`config.mk`:
```
export PLATFORM = asap7
export DESIGN_NAME = pipe_ctrl
export DESIGN_NICKNAME = d
export VERILOG_FILES = /design/src/rtl/pipe_pkg.sv /design/src/rtl/pipe_hazard_cmp.sv /design/src/rtl/pipe_ctrl.sv
export SDC_FILE = /design/constraint.sdc
export NUM_CORES = 1
export LEC_CHECK = 0
export BUFFER_PORTS_ARGS = -buffer_cell BUFx4_ASAP7_75t_R
export CAP_MARGIN = 20
export CORE_ASPECT_RATIO = 0.75
export CORE_UTILIZATION = 30
export CORNER = TC
export CTS_BUF_LIST = BUFx4_ASAP7_75t_R
export DETAILED_ROUTE_END_ITERATION = 16
export PLACE_DENSITY = 0.51
export SLEW_MARGIN = 20
export SYNTH_ARGS = -nofsm -noshare
export SYNTH_HDL_FRONTEND = slang
export SYNTH_HIERARCHICAL = 1
export SYNTH_MINIMUM_KEEP_SIZE = 0
export SYNTH_SLANG_ARGS = --single-unit
```
`constraint.sdc`:
```
# times in ps, capacitances in fF
create_clock -name clk -period 669 [get_ports clk]
set_input_delay 33.45 -clock clk [delete_from_list [all_inputs] [get_ports clk]]
set_output_delay 33.45 -clock clk [all_outputs]
set_load 1 [all_outputs]
```
`src/rtl/pipe_pkg.sv`:
```
// pipe_pkg
// Shared definitions for the pipeline stall/flush sequencer: controller state
// encoding and register-index constants.
package pipe_pkg;

    localparam int REG_IDX_W = 5;
    localparam logic [REG_IDX_W-1:0] REG_ZERO = 5'd0;

    typedef enum logic [1:0] {
        PC_RUN      = 2'd0,
        PC_DIV_WAIT = 2'd1,
        PC_EXC_HOLD = 2'd2
    } pc_state_e;

endpackage

```
`src/rtl/pipe_hazard_cmp.sv`:
```
// pipe_hazard_cmp
// Combinational source/destination comparator. Reports whether the D-stage
// instruction reads a register that a later stage is about to write.
// Ports:
//   rs, rt          : D-stage source register indices
//   use_rs, use_rt  : the D instruction actually reads rs / rt
//   dst             : destination register index of the later stage
//   dst_valid       : the later stage really writes dst
//   match           : a used source equals a live, non-zero destination
module pipe_hazard_cmp
    import pipe_pkg::*;
(
    input  logic [REG_IDX_W-1:0] rs,
    input  logic [REG_IDX_W-1:0] rt,
    input  logic                 use_rs,
    input  logic                 use_rt,
    input  logic [REG_IDX_W-1:0] dst,
    input  logic                 dst_valid,
    output logic                 match
);

    // $zero is never a real dependency, so it is filtered here once.
    assign match = dst_valid && (dst != REG_ZERO) &&
                   ((use_rs && (rs == dst)) || (use_rt && (rt == dst)));

endmodule

```
`src/rtl/pipe_ctrl.sv`:
```
// pipe_ctrl
// Central stall/flush sequencer for the 5-stage pipeline. Resolves load-use
// and branch-operand hazards, holds the pipe during multi-cycle divides and
// defers exception flushes until memory stalls clear.
// Ports:
//   clk, rst                 : clock, async active-high reset
//   i_stall, d_stall         : instruction / data memory not ready
//   rsD, rtD, use_rsD/rtD    : D-stage sources and their use bits
//   branchD                  : D instruction compares operands in D
//   reg_writeE, mem_readE,
//   write_regE               : E-stage destination info
//   mem_readM, write_regM    : M-stage load destination info
//   div_startE, div_readyE   : divider in E / divider result valid
//   exc_M                    : exception or interrupt commits in M
//   stallF..stallW           : hold pipeline registers
//   flushD..flushW           : insert bubbles
//   div_abort                : kill the in-flight divide (combinational)
//   stall_cnt                : saturating count of cycles with stallF=1
//
// state        | meaning
// -------------+--------------------------------------------------------
// PC_RUN       | normal flow; hazards and one-shot exceptions handled here
// PC_DIV_WAIT  | multi-cycle divide in E, waiting for div_readyE
// PC_EXC_HOLD  | exception latched while memory stalled; flush on release
module pipe_ctrl
    import pipe_pkg::*;
#(
    parameter int CNT_W = 32
) (
    input  logic                 clk,
    input  logic                 rst,
    input  logic                 i_stall,
    input  logic                 d_stall,
    input  logic [REG_IDX_W-1:0] rsD,
    input  logic [REG_IDX_W-1:0] rtD,
    input  logic                 use_rsD,
    input  logic                 use_rtD,
    input  logic                 branchD,
    input  logic                 reg_writeE,
    input  logic                 mem_readE,
    input  logic [REG_IDX_W-1:0] write_regE,
    input  logic                 mem_readM,
    input  logic [REG_IDX_W-1:0] write_regM,
    input  logic                 div_startE,
    input  logic                 div_readyE,
    input  logic                 exc_M,
    output logic                 stallF,
    output logic                 stallD,
    output logic                 stallE,
    output logic                 stallM,
    output logic                 stallW,
    output logic                 flushD,
    output logic                 flushE,
    output logic                 flushM,
    output logic                 flushW,
    output logic                 div_abort,
    output logic [CNT_W-1:0]     stall_cnt
);

    pc_state_e        state_q, state_d;
    logic [CNT_W-1:0] stall_cnt_q, stall_cnt_d;

    logic mem_stall;
    logic match_e, match_m;
    logic lu, brh, haz;
    logic flush_fire, div_wait;
    logic [4:0] stall_v;   // {F, D, E, M, W}
    logic [3:0] flush_v;   // {D, E, M, W}

    assign mem_stall = i_stall | d_stall;

    pipe_hazard_cmp u_cmp_e (
        .rs        (rsD),
        .rt        (rtD),
        .use_rs    (use_rsD),
        .use_rt    (use_rtD),
        .dst       (write_regE),
        .dst_valid (reg_writeE),
        .match     (match_e)
    );

    pipe_hazard_cmp u_cmp_m (
        .rs        (rsD),
        .rt        (rtD),
        .use_rs    (use_rsD),
        .use_rt    (use_rtD),
        .dst       (write_regM),
        .dst_valid (mem_readM),
        .match     (match_m)
    );

    // A load in E cannot forward to D at all; a branch comparing in D also
    // has to wait on ALU results in E and on loads still in M.
    assign lu  = mem_readE & match_e;
    assign brh = branchD & (match_e | match_m);
    assign haz = lu | brh;

    always_comb begin
        state_d    = state_q;
        flush_fire = 1'b0;
        div_abort  = 1'b0;
        case (state_q)
            PC_RUN: begin
                if (exc_M) begin
                    if (mem_stall) state_d = PC_EXC_HOLD;
                    else           flush_fire = 1'b1;
                end else if (div_startE && !div_readyE) begin
                    state_d = PC_DIV_WAIT;
                end
            end
            PC_DIV_WAIT: begin
                if (exc_M) begin
                    div_abort = 1'b1;
                    if (mem_stall) begin
                        state_d = PC_EXC_HOLD;
                    end else begin
                        flush_fire = 1'b1;
                        state_d    = PC_RUN;
                    end
                end else if (div_readyE) begin
                    state_d = PC_RUN;
                end
            end
            PC_EXC_HOLD: begin
                if (!mem_stall) begin
                    flush_fire = 1'b1;
                    state_d    = PC_RUN;
                end
            end
            default: state_d = PC_RUN;
        endcase
    end

    assign div_wait = (((state_q == PC_RUN) && div_startE) || (state_q == PC_DIV_WAIT))
                      && !div_readyE;

    always_comb begin
        stall_v = 5'b00000;
        flush_v = 4'b0000;
        if (flush_fire) begin
            flush_v = 4'b1111;
        end else if (mem_stall || (state_q == PC_EXC_HOLD)) begin
            stall_v = 5'b11111;
        end else if (div_wait) begin
            // Divide occupies E; M gets a bubble while F/D/E hold.
            stall_v = 5'b11100;
            flush_v = 4'b0010;
        end else if (haz) begin
            stall_v = 5'b11000;
            flush_v = 4'b0100;
        end
    end

    assign {stallF, stallD, stallE, stallM, stallW} = stall_v;
    assign {flushD, flushE, flushM, flushW}         = flush_v;

    always_comb begin
        stall_cnt_d = stall_cnt_q;
        if (stallF && (stall_cnt_q != {CNT_W{1'b1}})) begin
            stall_cnt_d = stall_cnt_q + CNT_W'(1);
        end
    end

    always_ff @(posedge clk or posedge rst) begin
        if (rst) begin
            state_q     <= PC_RUN;
            stall_cnt_q <= '0;
        end else begin
            state_q     <= state_d;
            stall_cnt_q <= stall_cnt_d;
        end
    end

    assign stall_cnt = stall_cnt_q;

endmodule

```
After elaboration in Yosys (flattened, before gate mapping)
Index checks and enable logic that the tools add are counted.
{"block": "totals", "word_cells": 62, "out_inout_bits": 42, "regBits": 34, "input_bits": 33}
{"block": "classes", "reduce_logical": 22, "add_sub_neg": 1, "eq_ne": 11, "mux": 21, "bitwise": 5}
{"cell": "adder 32 x 1 -> 32 bit, second input constant", "n": 1}
{"cell": "inequality test 32 bit, second input constant", "n": 1}
{"cell": "== test 5 bit", "n": 4}
{"cell": "2-to-1 mux 5 bit", "n": 4}
{"cell": "2-to-1 mux 2 bit", "n": 7}
{"cell": "logical AND 1 bit", "n": 12}
{"cell": "nonzero test 5 bit", "n": 2}
{"cell": "2-to-1 mux 3 bit", "n": 3}
{"cell": "inequality test 3 bit, second input constant", "n": 3}
{"cell": "one-hot mux 2 bit (3 select lines)", "n": 1}
{"cell": "logical OR 1 bit", "n": 4}
{"cell": "2-to-1 mux 1 bit", "n": 4}
{"cell": "2-to-1 mux 4 bit", "n": 1}
{"cell": "AND reduction 4 bit", "n": 1}
{"cell": "bitwise OR 1 bit", "n": 3}
{"cell": "bitwise AND 1 bit", "n": 2}
{"cell": "== test 2 x 1 -> 1 bit, second input constant", "n": 1}
{"cell": "== test 2 bit, second input constant", "n": 1}
{"cell": "zero test 2 bit", "n": 1}
{"cell": "inequality test 2 bit, second input constant", "n": 1}
{"cell": "one-hot mux 1 bit (2 select lines)", "n": 1}
{"cell": "OR reduction 2 bit", "n": 1}
{"cell": "zero test 1 bit", "n": 1}

Longest topological paths before layout
Gate-level depths: netlist of the first run.
{"block": "depth", "depth_word": 12, "ltp_mapped": 11, "depth_no_buf": 10}

Cells and area by module
The synthesis of the first run kept the hierarchy.
{"mod": "pipe_ctrl", "seq_area_each_um2": 12.889, "cells_per_inst": 183, "n_inst": 1, "area_per_inst_um2": 27.090}
{"mod": "pipe_hazard_cmp", "seq_area_each_um2": 0.000, "cells_per_inst": 16, "n_inst": 2, "area_per_inst_um2": 2.231}

Least setup slack after synthesis of the first run
No wires, ideal clock.
{"block": "synth_path", "path_type": "input port to flip-flop", "startpoint": "input port write_regM[3]", "endpoint": "register stall_cnt_q[30], in the netlist stall_cnt[30]", "t_arrival_ps": 332.1, "required_time_ps": 643.8, "stages": 11, "path_slack_ps": 311.8, "n_path_buf": 1, "setup_ps": 25.2, "cell_sequence": "XNOR2x2 -> AND4x1 -> AND3x1 -> OA211x2 -> AO21x1 -> OA21x2 -> AOI211x1 -> OR4x1 -> BUFx6f -> OR4x1 -> XNOR2x1"}
{"block": "synth_between", "elab_chain_cells": 12, "word_cells_on_any_way": 16, "classes_between": "eq/ne: 2; mux: 4; bitwise: 3; reduce/logical: 7"}
{"item": "start: declaration", "line_no": "pipe_ctrl.sv:43", "rtl": "input logic [REG_IDX_W-1:0] write_regM,"}
{"item": "== test 5 bit", "line_no": "pipe_hazard_cmp.sv:24", "rtl": "((use_rs && (rs == dst)) || (use_rt && (rt == dst)));"}
{"item": "logical AND 1 bit", "line_no": "pipe_hazard_cmp.sv:24"}
{"item": "logical OR 1 bit", "line_no": "pipe_hazard_cmp.sv:24"}
{"item": "logical AND 1 bit *", "line_no": "pipe_hazard_cmp.sv:23", "rtl": "assign match = dst_valid && (dst != REG_ZERO) &&"}
{"item": "net match_m", "line_no": "pipe_ctrl.sv:64", "rtl": "logic match_e, match_m;"}
{"item": "bitwise OR 1 bit *", "line_no": "pipe_ctrl.sv:95", "rtl": "assign brh = branchD & (match_e | match_m);"}
{"item": "bitwise AND 1 bit *", "line_no": "pipe_ctrl.sv:95"}
{"item": "bitwise OR 1 bit *", "line_no": "pipe_ctrl.sv:96", "rtl": "assign haz = lu | brh;"}
{"item": "2-to-1 mux 5 bit *", "line_no": "pipe_ctrl.sv:148", "rtl": "end else if (haz) begin"}
{"item": "2-to-1 mux 5 bit *", "line_no": "pipe_ctrl.sv:144", "rtl": "end else if (div_wait) begin"}
{"item": "2-to-1 mux 5 bit *", "line_no": "pipe_ctrl.sv:142", "rtl": "end else if (mem_stall || (state_q == PC_EXC_HOLD)) begin"}
{"item": "2-to-1 mux 5 bit *", "line_no": "pipe_ctrl.sv:140", "rtl": "if (flush_fire) begin"}
{"item": "logical AND 1 bit *", "line_no": "pipe_ctrl.sv:159", "rtl": "if (stallF && (stall_cnt_q != {CNT_W{1'b1}})) begin"}
{"item": "end signal: assignment", "line_no": "pipe_ctrl.sv:170", "rtl": "stall_cnt_q <= stall_cnt_d;"}
{"item": "end: declaration", "line_no": "pipe_ctrl.sv:61", "rtl": "logic [CNT_W-1:0] stall_cnt_q, stall_cnt_d;"}
Mark *: on every way through the listed nets, which the timed path passes. The rest lies on a longest branch.
A chain may end at the register's enable or synchronous reset.

Worst setup path after layout of the first run
{"block": "layout_path", "startpoint": "register stall_cnt_q[5], in the netlist stall_cnt[5]", "endpoint": "register stall_cnt_q[20], in the netlist stall_cnt[20]"}
{"block": "layout_between", "elab_chain_cells": 2, "word_cells_on_any_way": 3, "classes_between": "add/sub: 1; eq/ne: 1; reduce/logical: 1"}
{"item": "parallel branches: the longest is 2 deep, another holds adder 32 x 1 -> 32 bit"}
Several ways; the timed one is not identified.

==> metrics.yaml, run 1 <==
route:
  wl_per_cell_um: 1.66
  detailed_routed_wire_length_on_m4_um: 45
  vias: 2275
  drt-initial-drc-count: 36
  m3RoutedLength_um: 275
  routed.top_layer: "M5"
  m2_length_um: 275
  drc_errors: 0
  routed_via_density: 5.85
  drt_first_pass_iters: 2
  antenna_violating_nets_post_route: 0
  drt_wl_total_um: 647
setup_path:
  worst_setup_path_end_kind: "register"
  setup.worst_path.start: "stall_cnt[5]"
  largest_fanout_on_the_critical_path: 13
  cp_data_arrival_time_ps: 413
  worst-r2r-setup-slack_ps: 294
  crit_required_ps: 707
  cp-start-kind: "register"
  r2r-start: "stall_cnt[5]"
  crit_type: "reg -> reg"
  timing.reg2reg.worst_path_depth: 5
floorplan:
  start_util: 0.310
  rows: 32
  core_area_um2: 102
  die_height_um: 10.9
  dieWidth_um: 13.8
  io_pins: 75
  die-area_um2: 151
pwr:
  net-switching-power_w: 0.0000738
  combPwrFrac: 0.433
  total_power_density_per_cell_area_nw_per_um2: 5320
  power.clock.fraction: 0.161
  internal_power_w: 0.000153
  p_leak_nw: 31.8
  vdd.ir_drop.worst_v: 0.00136
  p_seq_frac: 0.406
  switching_share: 0.325
final_layout:
  final_design_area_no_fill_um2: 42.7
  mostFrequentLayoutCell: "BUFx4_ASAP7_75t_R"
  layout.core_utilization: 0.420
  mostFrequentLayoutCells: "BUFx4_ASAP7_75t_R (80), XNOR2x2_ASAP7_75t_R (40), INVx1_ASAP7_75t_R (39)"
  seq_area_um2: 12.9
  syn2layout_area_growth_pct: 35.3
  diodes: 0
  final_nets: 357
  nFillCells: 553
  multiInputGateArea_um2: 16.4
  drive_gt1_frac: 0.455
status:
  status: "finished, final reports clean"
synth:
  syn_inst: 215
  ys_seq_elements: 34
  yosys.cell_types.count: 25
  syn_avg_cell_area_um2: 0.147
  synth_warnings: 34
  syn-cell-area_um2: 31.6
  synthArstFlopShare: 1.00
  ys_dominant_reg_cell: "DFFASRHQNx1_ASAP7_75t_R"
  synth_seq_area_share: 0.409
clocking:
  clock_sink_count: 34
  clkLatencyLatePin_ps: 55
  cts_htree_levels: 2
  cts_tree: "done"
  cts.path.max_buffers: 2
  clk_pin_slew_worst_paths_ps: 22
  hold_buffers: 0
  cts_inserted_buffers: 5
  cts.root.buffer_cell: "BUFx4_ASAP7_75t_R"
  cts.repair_timing.setup_buffer_count: 0
  post_cts.resized_instances: 0
timing:
  finalCritPeriodShare: 0.560
  setup_viol_count_final: 0
  worst-slew-pin-transition_ps: 104
  holdWs_ps: 5.87
  maximum_frequency_from_static_timing_analysis_mhz: 2670
  slew_viol_final: 0
  tns_ps: 0
  final-hold-violation-count: 0
  finalCriticalPeriod_ps: 375
  rsz0062_at_grt: "no"
  timing.slew.headroom: 0.674
  worst_clock_skew_ps: 3.63
place:
  number_of_i_o_port_buffers: 74
  hpwlAfterDp_um: 539
  gp_congestion: 0.492
  postPlaceCellArea_um2: 41.9
min_path:
  hold_path_startpoint: "exc_M"
  hold_path_class: "in -> reg"
  min_delay_path_depth: 3
job:
  cap_viol_max_count: 0
global_routing:
  first_global_vias: 2199
  largest_net_degree_at_the_start_of_global_routing: 35
  grt_util_all_layers: 0.0541
  gr-total-overflow: 0
  first_pass_grt_wire_length_um: 1050
==> layout make-up <==
cell class | count | area share
inverters | 39 | 0.0400
repair buffers | 75 | 0.179
flip-flops and latches | 34 | 0.302
multi-input cells | 135 | 0.383
tie cells | 34 | 0.0348
well taps | 64 | 0.0437
clock inverters | 2 | 0.00273
clock buffers | 6 | 0.0143
==> kinds of logic (layout without fill, tap and decap cells) <==
group | count (synthesis) | in the layout | synth area share
simple gates | 72 | 72 | 0.223
xor+xnor | 45 | 45 | 0.231
buf+inv | 45 | 122 | 0.0716
flops | 34 | 34 | 0.409
compound gates | 18 | 18 | 0.0642
other cells | 1 | 34 | 0.00139
==> stage by stage <==
step | worst slack [ps] | total power (W) | std cells
after floorplan | 312 | 0.000153 | 248
after global placement | 259 | 0.000193 | 381
after detailed placement | 255 | 0.000194 | 381
after CTS | 294 | 0.000230 | 389
after global routing | 282 | 0.000237 | 389
final | 294 | 0.000227 | 389
==> power by group through the flow <==
| stage | logic (W) | registers (W) | clock network [W] |
|---|---|---|---|
| 2_1_floorplan | 0.0000618 | 0.0000913 | 0 |
| 3_3_place_gp | 0.0000994 | 0.0000940 | 0 |
| 3_5_place_dp | 0.0000994 | 0.0000941 | 0 |
| 4_1_cts | 0.0000998 | 0.0000925 | 0.0000374 |
| 5_1_grt | 0.000104 | 0.0000940 | 0.0000394 |
| 6_report | 0.0000983 | 0.0000923 | 0.0000366 |
==> critical path: stages (launching register included) <==
cell and delay, ps:
DFFASRHQNx1_ASAP7_75t_R 78, OR4x2_ASAP7_75t_R 63, OR4x1_ASAP7_75t_R 55, OR4x1_ASAP7_75t_R 78, OR4x1_ASAP7_75t_R 50, XNOR2x2_ASAP7_75t_R 30
==> synthesized netlist by cell type (2+ instances only) <==
| cell type | instances | area share |
|---|---|---|
| XNOR2x2_ASAP7_75t_R | 40 | 0.20 |
| INVx1_ASAP7_75t_R | 39 | 0.054 |
| DFFASRHQNx1_ASAP7_75t_R | 34 | 0.41 |
| OR4x1_ASAP7_75t_R | 18 | 0.058 |
| OR3x1_ASAP7_75t_R | 14 | 0.039 |
| AND2x2_ASAP7_75t_R | 9 | 0.025 |
| OR5x1_ASAP7_75t_R | 8 | 0.030 |
| OAI21x1_ASAP7_75t_R | 7 | 0.026 |
| OR2x2_ASAP7_75t_R | 7 | 0.019 |
| AND3x1_ASAP7_75t_R | 5 | 0.014 |
| XNOR2x1_ASAP7_75t_R | 5 | 0.028 |
| AND4x1_ASAP7_75t_R | 4 | 0.013 |
| BUFx2_ASAP7_75t_R | 4 | 0.0092 |
| AO21x1_ASAP7_75t_R | 3 | 0.0083 |
| NOR2x1_ASAP7_75t_R | 3 | 0.0083 |
| OA211x2_ASAP7_75t_R | 3 | 0.011 |
| OA21x2_ASAP7_75t_R | 3 | 0.0097 |
| OR5x2_ASAP7_75t_R | 2 | 0.0083 |
==> sequential cells by signal, summed over array words and instances, names as in the netlist <==
| signal | cells |
|---|---|
| stall_cnt | 32 |
| state_q | 2 |
==> final timing paths <==
kind,endpoint
max in group asynchronous,stall_cnt[29]
min in group asynchronous,stall_cnt[16]
hold reg to reg,stall_cnt[31]
setup / recovery,stall_cnt[20]
hold / removal,state_q[0]
setup reg to reg,stall_cnt[20]
==> metal layers <==
metal  vias up  global-route usage
M3         109              0.0917
M4          55              0.0207
M5           0              0.0280
M6           0                   0
M1         895                   -
M2        1216               0.128
M7           -                   0
(Power assumes the default switching activity.)
==> inputs of run 2 (changes only) <==
--- a/config.mk
+++ b/config.mk
@@ -5,6 +5,7 @@
 export SDC_FILE = /design/constraint.sdc
 export NUM_CORES = 1
 export LEC_CHECK = 0
+export ABC_AREA = 1
 export BUFFER_PORTS_ARGS = -buffer_cell BUFx4_ASAP7_75t_R
 export CAP_MARGIN = 20
 export CORE_ASPECT_RATIO = 0.75
@@ -12,7 +13,7 @@
 export CORNER = TC
 export CTS_BUF_LIST = BUFx4_ASAP7_75t_R
 export DETAILED_ROUTE_END_ITERATION = 16
-export PLACE_DENSITY = 0.51
+export PLACE_DENSITY = 0.48
 export SLEW_MARGIN = 20
 export SYNTH_ARGS = -nofsm -noshare
 export SYNTH_HDL_FRONTEND = slang
==> constraint.sdc (replaced) <==
# times in ps, capacitances in fF
create_clock -name clk -period 362 [get_ports clk]
set_input_delay 18.1 -clock clk [delete_from_list [all_inputs] [get_ports clk]]
set_output_delay 18.1 -clock clk [all_outputs]
set_load 1 [all_outputs]
==> metrics.yaml, run 2 <==
job:
  cap_viol_max_count: 0  # unchanged
route:
  m2_length_um: 530  # was 275 um
  drt_wl_total_um: 1130  # was 647 um
  routed_via_density: 6.06  # was 5.85
  drt_first_pass_iters: 3  # was 2
  drc_errors: 0  # unchanged
  vias: 3685  # was 2,275
  wl_per_cell_um: 1.86  # was 1.66 um
  drt-initial-drc-count: 59  # was 36
  m3RoutedLength_um: 478  # was 275 um
  antenna_violating_nets_post_route: 0  # unchanged
  detailed_routed_wire_length_on_m4_um: 80  # was 45 um
setup_path:
  crit_type: "reg -> out"  # was reg -> reg
  critical_path.most_common_cell: "OAI21x1_ASAP7_75t_R"  # was OR4x1_ASAP7_75t_R
  timing.critical_path.buf_inv: 3  # was 0
  worst_setup_path_end_kind: "primary output"  # was register
  timing.reg2reg.worst_path_depth: 9  # was 5
  largest_fanout_on_the_critical_path: 14  # was 13
  cpPeakStageDelay_ps: 82  # was 78 ps
  crit_required_ps: 344  # was 707 ps
  critical_path.slowest_cell: "DFFASRHQNx1_ASAP7_75t_R"  # unchanged
  setup.worst_path.start: "state_q[1]"  # was stall_cnt[5]
  cp-start-kind: "register"  # unchanged
  cp_data_arrival_time_ps: 326  # was 413 ps
  worst-r2r-setup-slack_ps: 28  # was 294 ps
  cpLargestDelayFamily: "buffers and inverters"  # was simple AND/OR/NAND/NOR gates
  reg2reg_to: "stall_cnt[28]"  # was stall_cnt[20]
  crit_chain: "AND2x2 > OAI21x1 > OAI21x1 > BUFx3 > INVx1 > BUFx4"  # was OR4x2 > OR4x1 > OR4x1 > OR4x1 > XNOR2x2
  r2r-start: "stall_cnt[19]"  # was stall_cnt[5]
final_layout:
  syn2layout_area_growth_pct: 24.7  # was 35.3%
  mostFrequentLayoutCells: "BUFx4_ASAP7_75t_R (80), NOR2x1_ASAP7_75t_R (78), NAND2x1_ASAP7_75t_R (75)"  # was BUFx4_ASAP7_75t_R (80), XNOR2x2_ASAP7_75t_R (40), INVx1_ASAP7_75t_R (39)
  layout.core_utilization: 0.380  # was 0.420
  nFillCells: 876  # was 553
  mostFrequentLayoutCell: "BUFx4_ASAP7_75t_R"  # unchanged
  multiInputGateArea_um2: 33.9  # was 16.4 um2
  largest_reg_flops: 32  # unchanged
  final_nets: 558  # was 357
  drive_gt1_frac: 0.281  # was 0.455
  seq_area_um2: 12.9  # unchanged
  diodes: 0  # unchanged
timing:
  tns_ps: 0  # unchanged
  worst_clock_skew_ps: 3.11  # was 3.63 ps
  final-hold-violation-count: 0  # unchanged
  timing.slew.headroom: 0.467  # was 0.674
  slew_viol_final: 0  # unchanged
  worst-slew-pin-transition_ps: 171  # was 104 ps
  setup_viol_count_final: 0  # unchanged
  maximum_frequency_from_static_timing_analysis_mhz: 2910
  rsz0062_at_grt: "no"  # unchanged
  finalCriticalPeriod_ps: 344
  finalCritPeriodShare: 0.950
floorplan:
  io_pins: 75  # unchanged
  die_height_um: 13.2  # was 10.9 um
  die-area_um2: 224  # was 151 um2
  dieWidth_um: 16.9  # was 13.8 um
  core_area_um2: 165  # was 102 um2
  start_util: 0.305  # was 0.310
  rows: 41  # was 32
global_routing:
  gr-total-overflow: 0  # unchanged
  largest_net_degree_at_the_start_of_global_routing: 27  # was 35
  first_pass_grt_wire_length_um: 1780  # was 1050 um
  grt_util_all_layers: 0.0631  # was 0.0541
  first_global_vias: 3517  # was 2,199
clocking:
  clkLatencyLatePin_ps: 56  # was 55 ps
  clock_sink_count: 34  # unchanged
  cts.path.max_buffers: 2  # unchanged
  cts_htree_levels: 2  # unchanged
  cts_inserted_buffers: 5  # unchanged
  clk_pin_slew_worst_paths_ps: 22  # about the same
  cts_tree: "done"  # unchanged
  cts.root.buffer_cell: "BUFx4_ASAP7_75t_R"  # unchanged
synth:
  synthArstFlopShare: 1.00  # unchanged
  syn_inst: 407  # was 215
  ys_seq_elements: 34  # unchanged
  yosysTopAreaCell: "DFFASRHQNx1_ASAP7_75t_R"  # unchanged
  post_synth_main_area_contributors: "DFFASRHQNx1_ASAP7_75t_R (26%), NOR2x1_ASAP7_75t_R (14%), NAND2x1_ASAP7_75t_R (13%), OAI21x1_ASAP7_75t_R (11%), XOR2x2_ASAP7_75t_R (7.3%)"  # was DFFASRHQNx1_ASAP7_75t_R (41%), XNOR2x2_ASAP7_75t_R (20%), OR4x1_ASAP7_75t_R (5.8%), INVx1_ASAP7_75t_R (5.4%), OR3x1_ASAP7_75t_R (3.9%)
  post_synth_most_frequent_cells: "NOR2x1_ASAP7_75t_R (78), NAND2x1_ASAP7_75t_R (75), INVx1_ASAP7_75t_R (51)"  # was XNOR2x2_ASAP7_75t_R (40), INVx1_ASAP7_75t_R (39), DFFASRHQNx1_ASAP7_75t_R (34)
  yosys.cell_types.count: 23  # was 25
  syn-cell-area_um2: 50.2  # was 31.6 um2
  synth_warnings: 34  # unchanged
  yosys.area.top_type_share: 0.257  # was 0.409
  synthMostInstantiatedCell: "NOR2x1_ASAP7_75t_R"  # was XNOR2x2_ASAP7_75t_R
  ys_dominant_reg_cell: "DFFASRHQNx1_ASAP7_75t_R"  # unchanged
  synth_seq_area_share: 0.257  # was 0.409
  syn_avg_cell_area_um2: 0.123  # was 0.147 um2
pwr:
  total_power_density_per_cell_area_nw_per_um2: 9010  # was 5320 nW/um2
  vdd.ir_drop.worst_v: 0.00177  # was 0.00136 V
  finalPower_w: 0.000565  # was 0.000227 W
  p_leak_nw: 48.5  # was 31.8 nW
min_path:
  hold_path_class: "in -> async"  # was in -> reg
place:
  number_of_i_o_port_buffers: 74  # unchanged
  hpwlAfterDp_um: 945  # was 539 um
  gp_congestion: 0.550  # was 0.492
status:
  status: "finished, final reports clean"  # unchanged
## run 2: cell count changes after synthesis, sizes merged, moves of 9 or more
cell,delta
OR3,-11
XOR2,+43
XNOR2,-45
NOR2,+80
INV,+13
OR4,-19
OAI21,+41
NAND2,+76
NAND3,+13
AND2,+9
AOI21,+10
OR5,-10
## run 2: per-layer routing
layer	vias up	part of all wire	global-route usage
M7	-	0	0
M5	0	0.038	0.0165
M2	2054	0.47	0.168
M1	1418	-	-
M6	0	0	0
M3	160	0.42	0.107
M4	53	0.071	0.0214
## run 2: worst max path at each step
stage                              end  slack (ps)  depth (start not counted)
final                           stallD          18                          6
after global routing            stallD         0.5                          7
after CTS                       stallF           4                          7
after detailed placement  stall_cnt[4]          40                          8
after global placement    stall_cnt[4]          42                          8
after floorplan           stall_cnt[7]          39                          8
## run 2: final cells by class
cell class | instances | area share
Tie cell | 34 | 0.0237
Inverter | 52 | 0.0370
Clock buffer | 6 | 0.00977
Multi-Input combinational cell | 309 | 0.542
Tap cell | 82 | 0.0382
Clock inverter | 2 | 0.00186
Sequential cell | 34 | 0.206
Timing Repair Buffer | 89 | 0.142
## run 2: stage by stage
step | area [um2] | hold WS (ps) | std cells | worst slack [ps]
global placement | 61.8 | 59.5 | 599 | 42.2
detailed placement | 61.8 | 60.1 | 599 | 40.3
floorplan | 51.7 | 32.6 | 440 | 39.4
finish | 62.7 | 5.74 | 608 | 18.2
global route | 62.7 | 9.75 | 608 | 0.528
CTS | 62.7 | 8.42 | 608 | 3.83
## run 2: worst register-to-register path, stage delays in order (launching register included)
cell and delay, ps:
DFFASRHQNx1_ASAP7_75t_R 77, NOR2x1_ASAP7_75t_R 24, NAND2x1_ASAP7_75t_R 25, NOR2x1_ASAP7_75t_R 30, NAND2x1_ASAP7_75t_R 24, INVx1_ASAP7_75t_R 18
AOI21x1_ASAP7_75t_R 27, BUFx6f_ASAP7_75t_R 34, OAI21x1_ASAP7_75t_R 45, NAND2x1_ASAP7_75t_R 15
## run 2: timing repair
| item | 4_1_cts | 5_1_grt |
|---|---|---|
| hold endpoints to repair | 1 | 0 |
| endpoints found under the setup margin | 0 | 2 |
| resized for setup | 0 | 1 |
| hold buffers | 1 | 0 |
| setup buffers | 0 | 0 |
## run 2: cell families after synthesis
| family | after synthesis | synth area share |
|---|---|---|
| and+or+nand+nor | 205 | 0.392 |
| other | 1 | 0.000871 |
| AOI/OAI and AO/OA | 61 | 0.140 |
| xor gates and xnor gates | 43 | 0.143 |
| buffers and inverters | 63 | 0.0670 |
| DFF | 34 | 0.257 |
## run 2: power breakdown
| part | internal [W] | switching [W] | total, W |
|---|---|---|---|
| sequential | 0.000131 | 0.0000452 | 0.000177 |
| combinational | 0.000154 | 0.000163 | 0.000317 |
| clock | 0.0000312 | 0.0000400 | 0.0000713 |
==> inputs of run 3 (changes only) <==
--- a/config.mk
+++ b/config.mk
@@ -9,6 +9,7 @@
 export BUFFER_PORTS_ARGS = -buffer_cell BUFx4_ASAP7_75t_R
 export CAP_MARGIN = 20
 export CORE_ASPECT_RATIO = 0.75
+export CORE_MARGIN = 1.2
 export CORE_UTILIZATION = 30
 export CORNER = TC
 export CTS_BUF_LIST = BUFx4_ASAP7_75t_R
==> metrics.yaml, run 3 (synthesized netlist as in run 2, its figures left out) <==
status:
  status: "finished, final reports clean"  # unchanged
final_layout:
  mostFrequentLayoutCells: "BUFx4_ASAP7_75t_R (80), NOR2x1_ASAP7_75t_R (78), NAND2x1_ASAP7_75t_R (75)"  # unchanged
  layout.core_utilization: 0.391  # was 0.380
  seq_area_um2: 12.9  # unchanged
  final_nets: 560  # was 558
  nFillCells: 881  # was 876
  mostFrequentLayoutCell: "BUFx4_ASAP7_75t_R"  # unchanged
  multiInputGateArea_um2: 33.9  # unchanged
  syn2layout_area_growth_pct: 24.8  # was 24.7%
  diodes: 0  # unchanged
  drive_gt1_frac: 0.284  # was 0.281
  largest_reg_flops: 32  # unchanged
  instances_no_fill: 608  # unchanged
floorplan:
  core_area_um2: 160  # was 165 um2
  io_pins: 75  # unchanged
  dieWidth_um: 17.3  # was 16.9 um
  die-area_um2: 236  # was 224 um2
  rows: 40  # was 41
  die_height_um: 13.6  # was 13.2 um
  start_util: 0.313  # was 0.305
setup_path:
  critical_path.most_common_cell: "OAI21x1_ASAP7_75t_R"  # unchanged
  cp-start-kind: "register"  # unchanged
  cpPeakStageDelay_ps: 82  # about the same
  cpLargestDelayFamily: "buffers and inverters"  # unchanged
  timing.critical_path.buf_inv: 3  # unchanged
  worst_setup_path_end_kind: "primary output"  # unchanged
  critical_path.slowest_cell: "DFFASRHQNx1_ASAP7_75t_R"  # unchanged
  crit_path_end: "stallF"  # was stallD
  timing.critical_path.depth: 6  # unchanged
  crit_chain: "AND2x2 > OAI21x1 > OAI21x1 > BUFx3 > INVx1 > BUFx4"  # unchanged
  cp_data_arrival_time_ps: 327  # was 326 ps
  r2r-start: "stall_cnt[9]"  # was stall_cnt[19]
  timing.reg2reg.worst_path_depth: 7  # was 9
  crit_required_ps: 344  # about the same
  reg2reg_to: "stall_cnt[0]"  # was stall_cnt[28]
  worst-r2r-setup-slack_ps: 34  # was 28 ps
  crit_type: "reg -> out"  # unchanged
  largest_fanout_on_the_critical_path: 14  # unchanged
  setup.worst_path.start: "state_q[1]"  # unchanged
clocking:
  cts.root.buffer_cell: "BUFx4_ASAP7_75t_R"  # unchanged
  clock_sink_count: 34  # unchanged
  cts_tree: "done"  # unchanged
  cts_htree_levels: 2  # unchanged
  clk_pin_slew_worst_paths_ps: 23  # was 22 ps
  cts.path.max_buffers: 2  # unchanged
  clkLatencyLatePin_ps: 56  # about the same
  cts_inserted_buffers: 5  # unchanged
place:
  post-place-cells: 599  # unchanged
  hpwlAfterDp_um: 985  # was 945 um
  number_of_i_o_port_buffers: 74  # unchanged
  dp_worst_setup_slack_ps: 34.5  # was 40.3 ps
  gp_congestion: 0.527  # was 0.550
timing:
  slew_viol_final: 0  # unchanged
  holdWs_ps: 6.02  # was 5.74 ps
  worst-slew-pin-transition_ps: 166  # was 171 ps
  finalCriticalPeriod_ps: 345  # was 344 ps
  final-hold-violation-count: 0  # unchanged
  worst_clock_skew_ps: 4.63  # was 3.11 ps
  rsz0062_at_grt: "no"  # unchanged
  timing.slew.headroom: 0.481  # was 0.467
  setup_viol_count_final: 0  # unchanged
  maximum_frequency_from_static_timing_analysis_mhz: 2900  # was 2910 MHz
  finalCritPeriodShare: 0.954  # was 0.950
  setup_ws_ps: 16.8  # was 18.2 ps
  tns_ps: 0  # unchanged
job:
  cap_viol_max_count: 0  # unchanged
global_routing:
  largest_net_degree_at_the_start_of_global_routing: 19  # was 27
  first_pass_grt_wire_length_um: 1790  # was 1780 um
  grt_util_all_layers: 0.0596  # was 0.0631
  first_global_vias: 3494  # was 3,517
  gr-total-overflow: 0  # unchanged
pwr:
  vdd.ir_drop.worst_v: 0.00186  # was 0.00177 V
  p_leak_nw: 48.6  # was 48.5 nW
  total_power_density_per_cell_area_nw_per_um2: 9050  # was 9010 nW/um2
route:
  drt_first_pass_iters: 3  # unchanged
  wl_per_cell_um: 1.86  # unchanged
  drt-initial-drc-count: 75  # was 59
  drc_errors: 0  # unchanged
  antenna_violating_nets_post_route: 0  # unchanged
  vias: 3495  # was 3,685
  routed_via_density: 5.75  # was 6.06
  drt_wl_total_um: 1130  # unchanged
min_path:
  hold_path_class: "in -> async"  # unchanged
==> run 3: changes by cell type in the layout (fill, tap and decap cells not counted), sizes merged <==
cell,delta
BUF,+2
==> run 3: where the power goes <==
part           total [W]  switching (W)  internal [W]
combinational   0.000321       0.000166      0.000155
sequential      0.000176      0.0000446      0.000131
clock          0.0000707      0.0000395     0.0000312
total           0.000567       0.000250      0.000318
==> run 3: cell type report <==
cell class | count | share of cell area
multi-input combinational | 309 | 0.541
sequential | 34 | 0.205
timing repair buffer | 91 | 0.144
tap | 80 | 0.0372
inverter | 52 | 0.0370
tie | 34 | 0.0237
clock buffer | 6 | 0.00976
clock inverter | 2 | 0.00186
==> run 3: repair_timing <==
| action | CTS | global route |
|---|---|---|
| setup endpoints to repair | 0 | 2 |
| setup buffers | 0 | 0 |
| endpoints found under the hold margin | 1 | 0 |
| gates resized for setup | 0 | 1 |
| hold buffers | 1 | 0 |
==> run 3: metrics by stage <==
step,area [um2],power [W]
final,62.7,0.000567
after global routing,62.7,0.000596
after CTS,62.7,0.000575
after detailed placement,61.9,0.000503
after global placement,61.9,0.000502
after floorplan,51.7,0.000401
==> run 3: worst reg2reg max path, delay by kind of cell, from the launching register on <==
family | cells | stage delay, ps
AOI/OAI and AO/OA | 1 | 21
xor gates and xnor gates | 1 | 45
buffers and inverters | 1 | 40
DFF | 1 | 83
and+or+nand+nor | 4 | 121
==> run 3: how the worst min path moves through the flow <==
| stage | startpoint | to | cells after the start |
|---|---|---|---|
| after floorplan | exc_M | state_q[0] | 2 |
| after global placement | exc_M | state_q[0] | 3 |
| after detailed placement | exc_M | state_q[0] | 3 |
| after CTS | rst | stall_cnt[1] | 2 |
| after global routing | rst | stall_cnt[0] | 2 |
| final | rst | stall_cnt[1] | 2 |
==> run 3: layer usage <==
| layer | part of all wire | wire (um) | GRT usage |
|---|---|---|---|
| M6 | 0 | 0 | 0 |
| M3 | 0.41 | 466 | 0.103 |
| M2 | 0.48 | 539 | 0.150 |
| M7 | 0 | 0 | 0 |
| M5 | 0.045 | 51 | 0.0159 |
| M4 | 0.066 | 75 | 0.0246 |
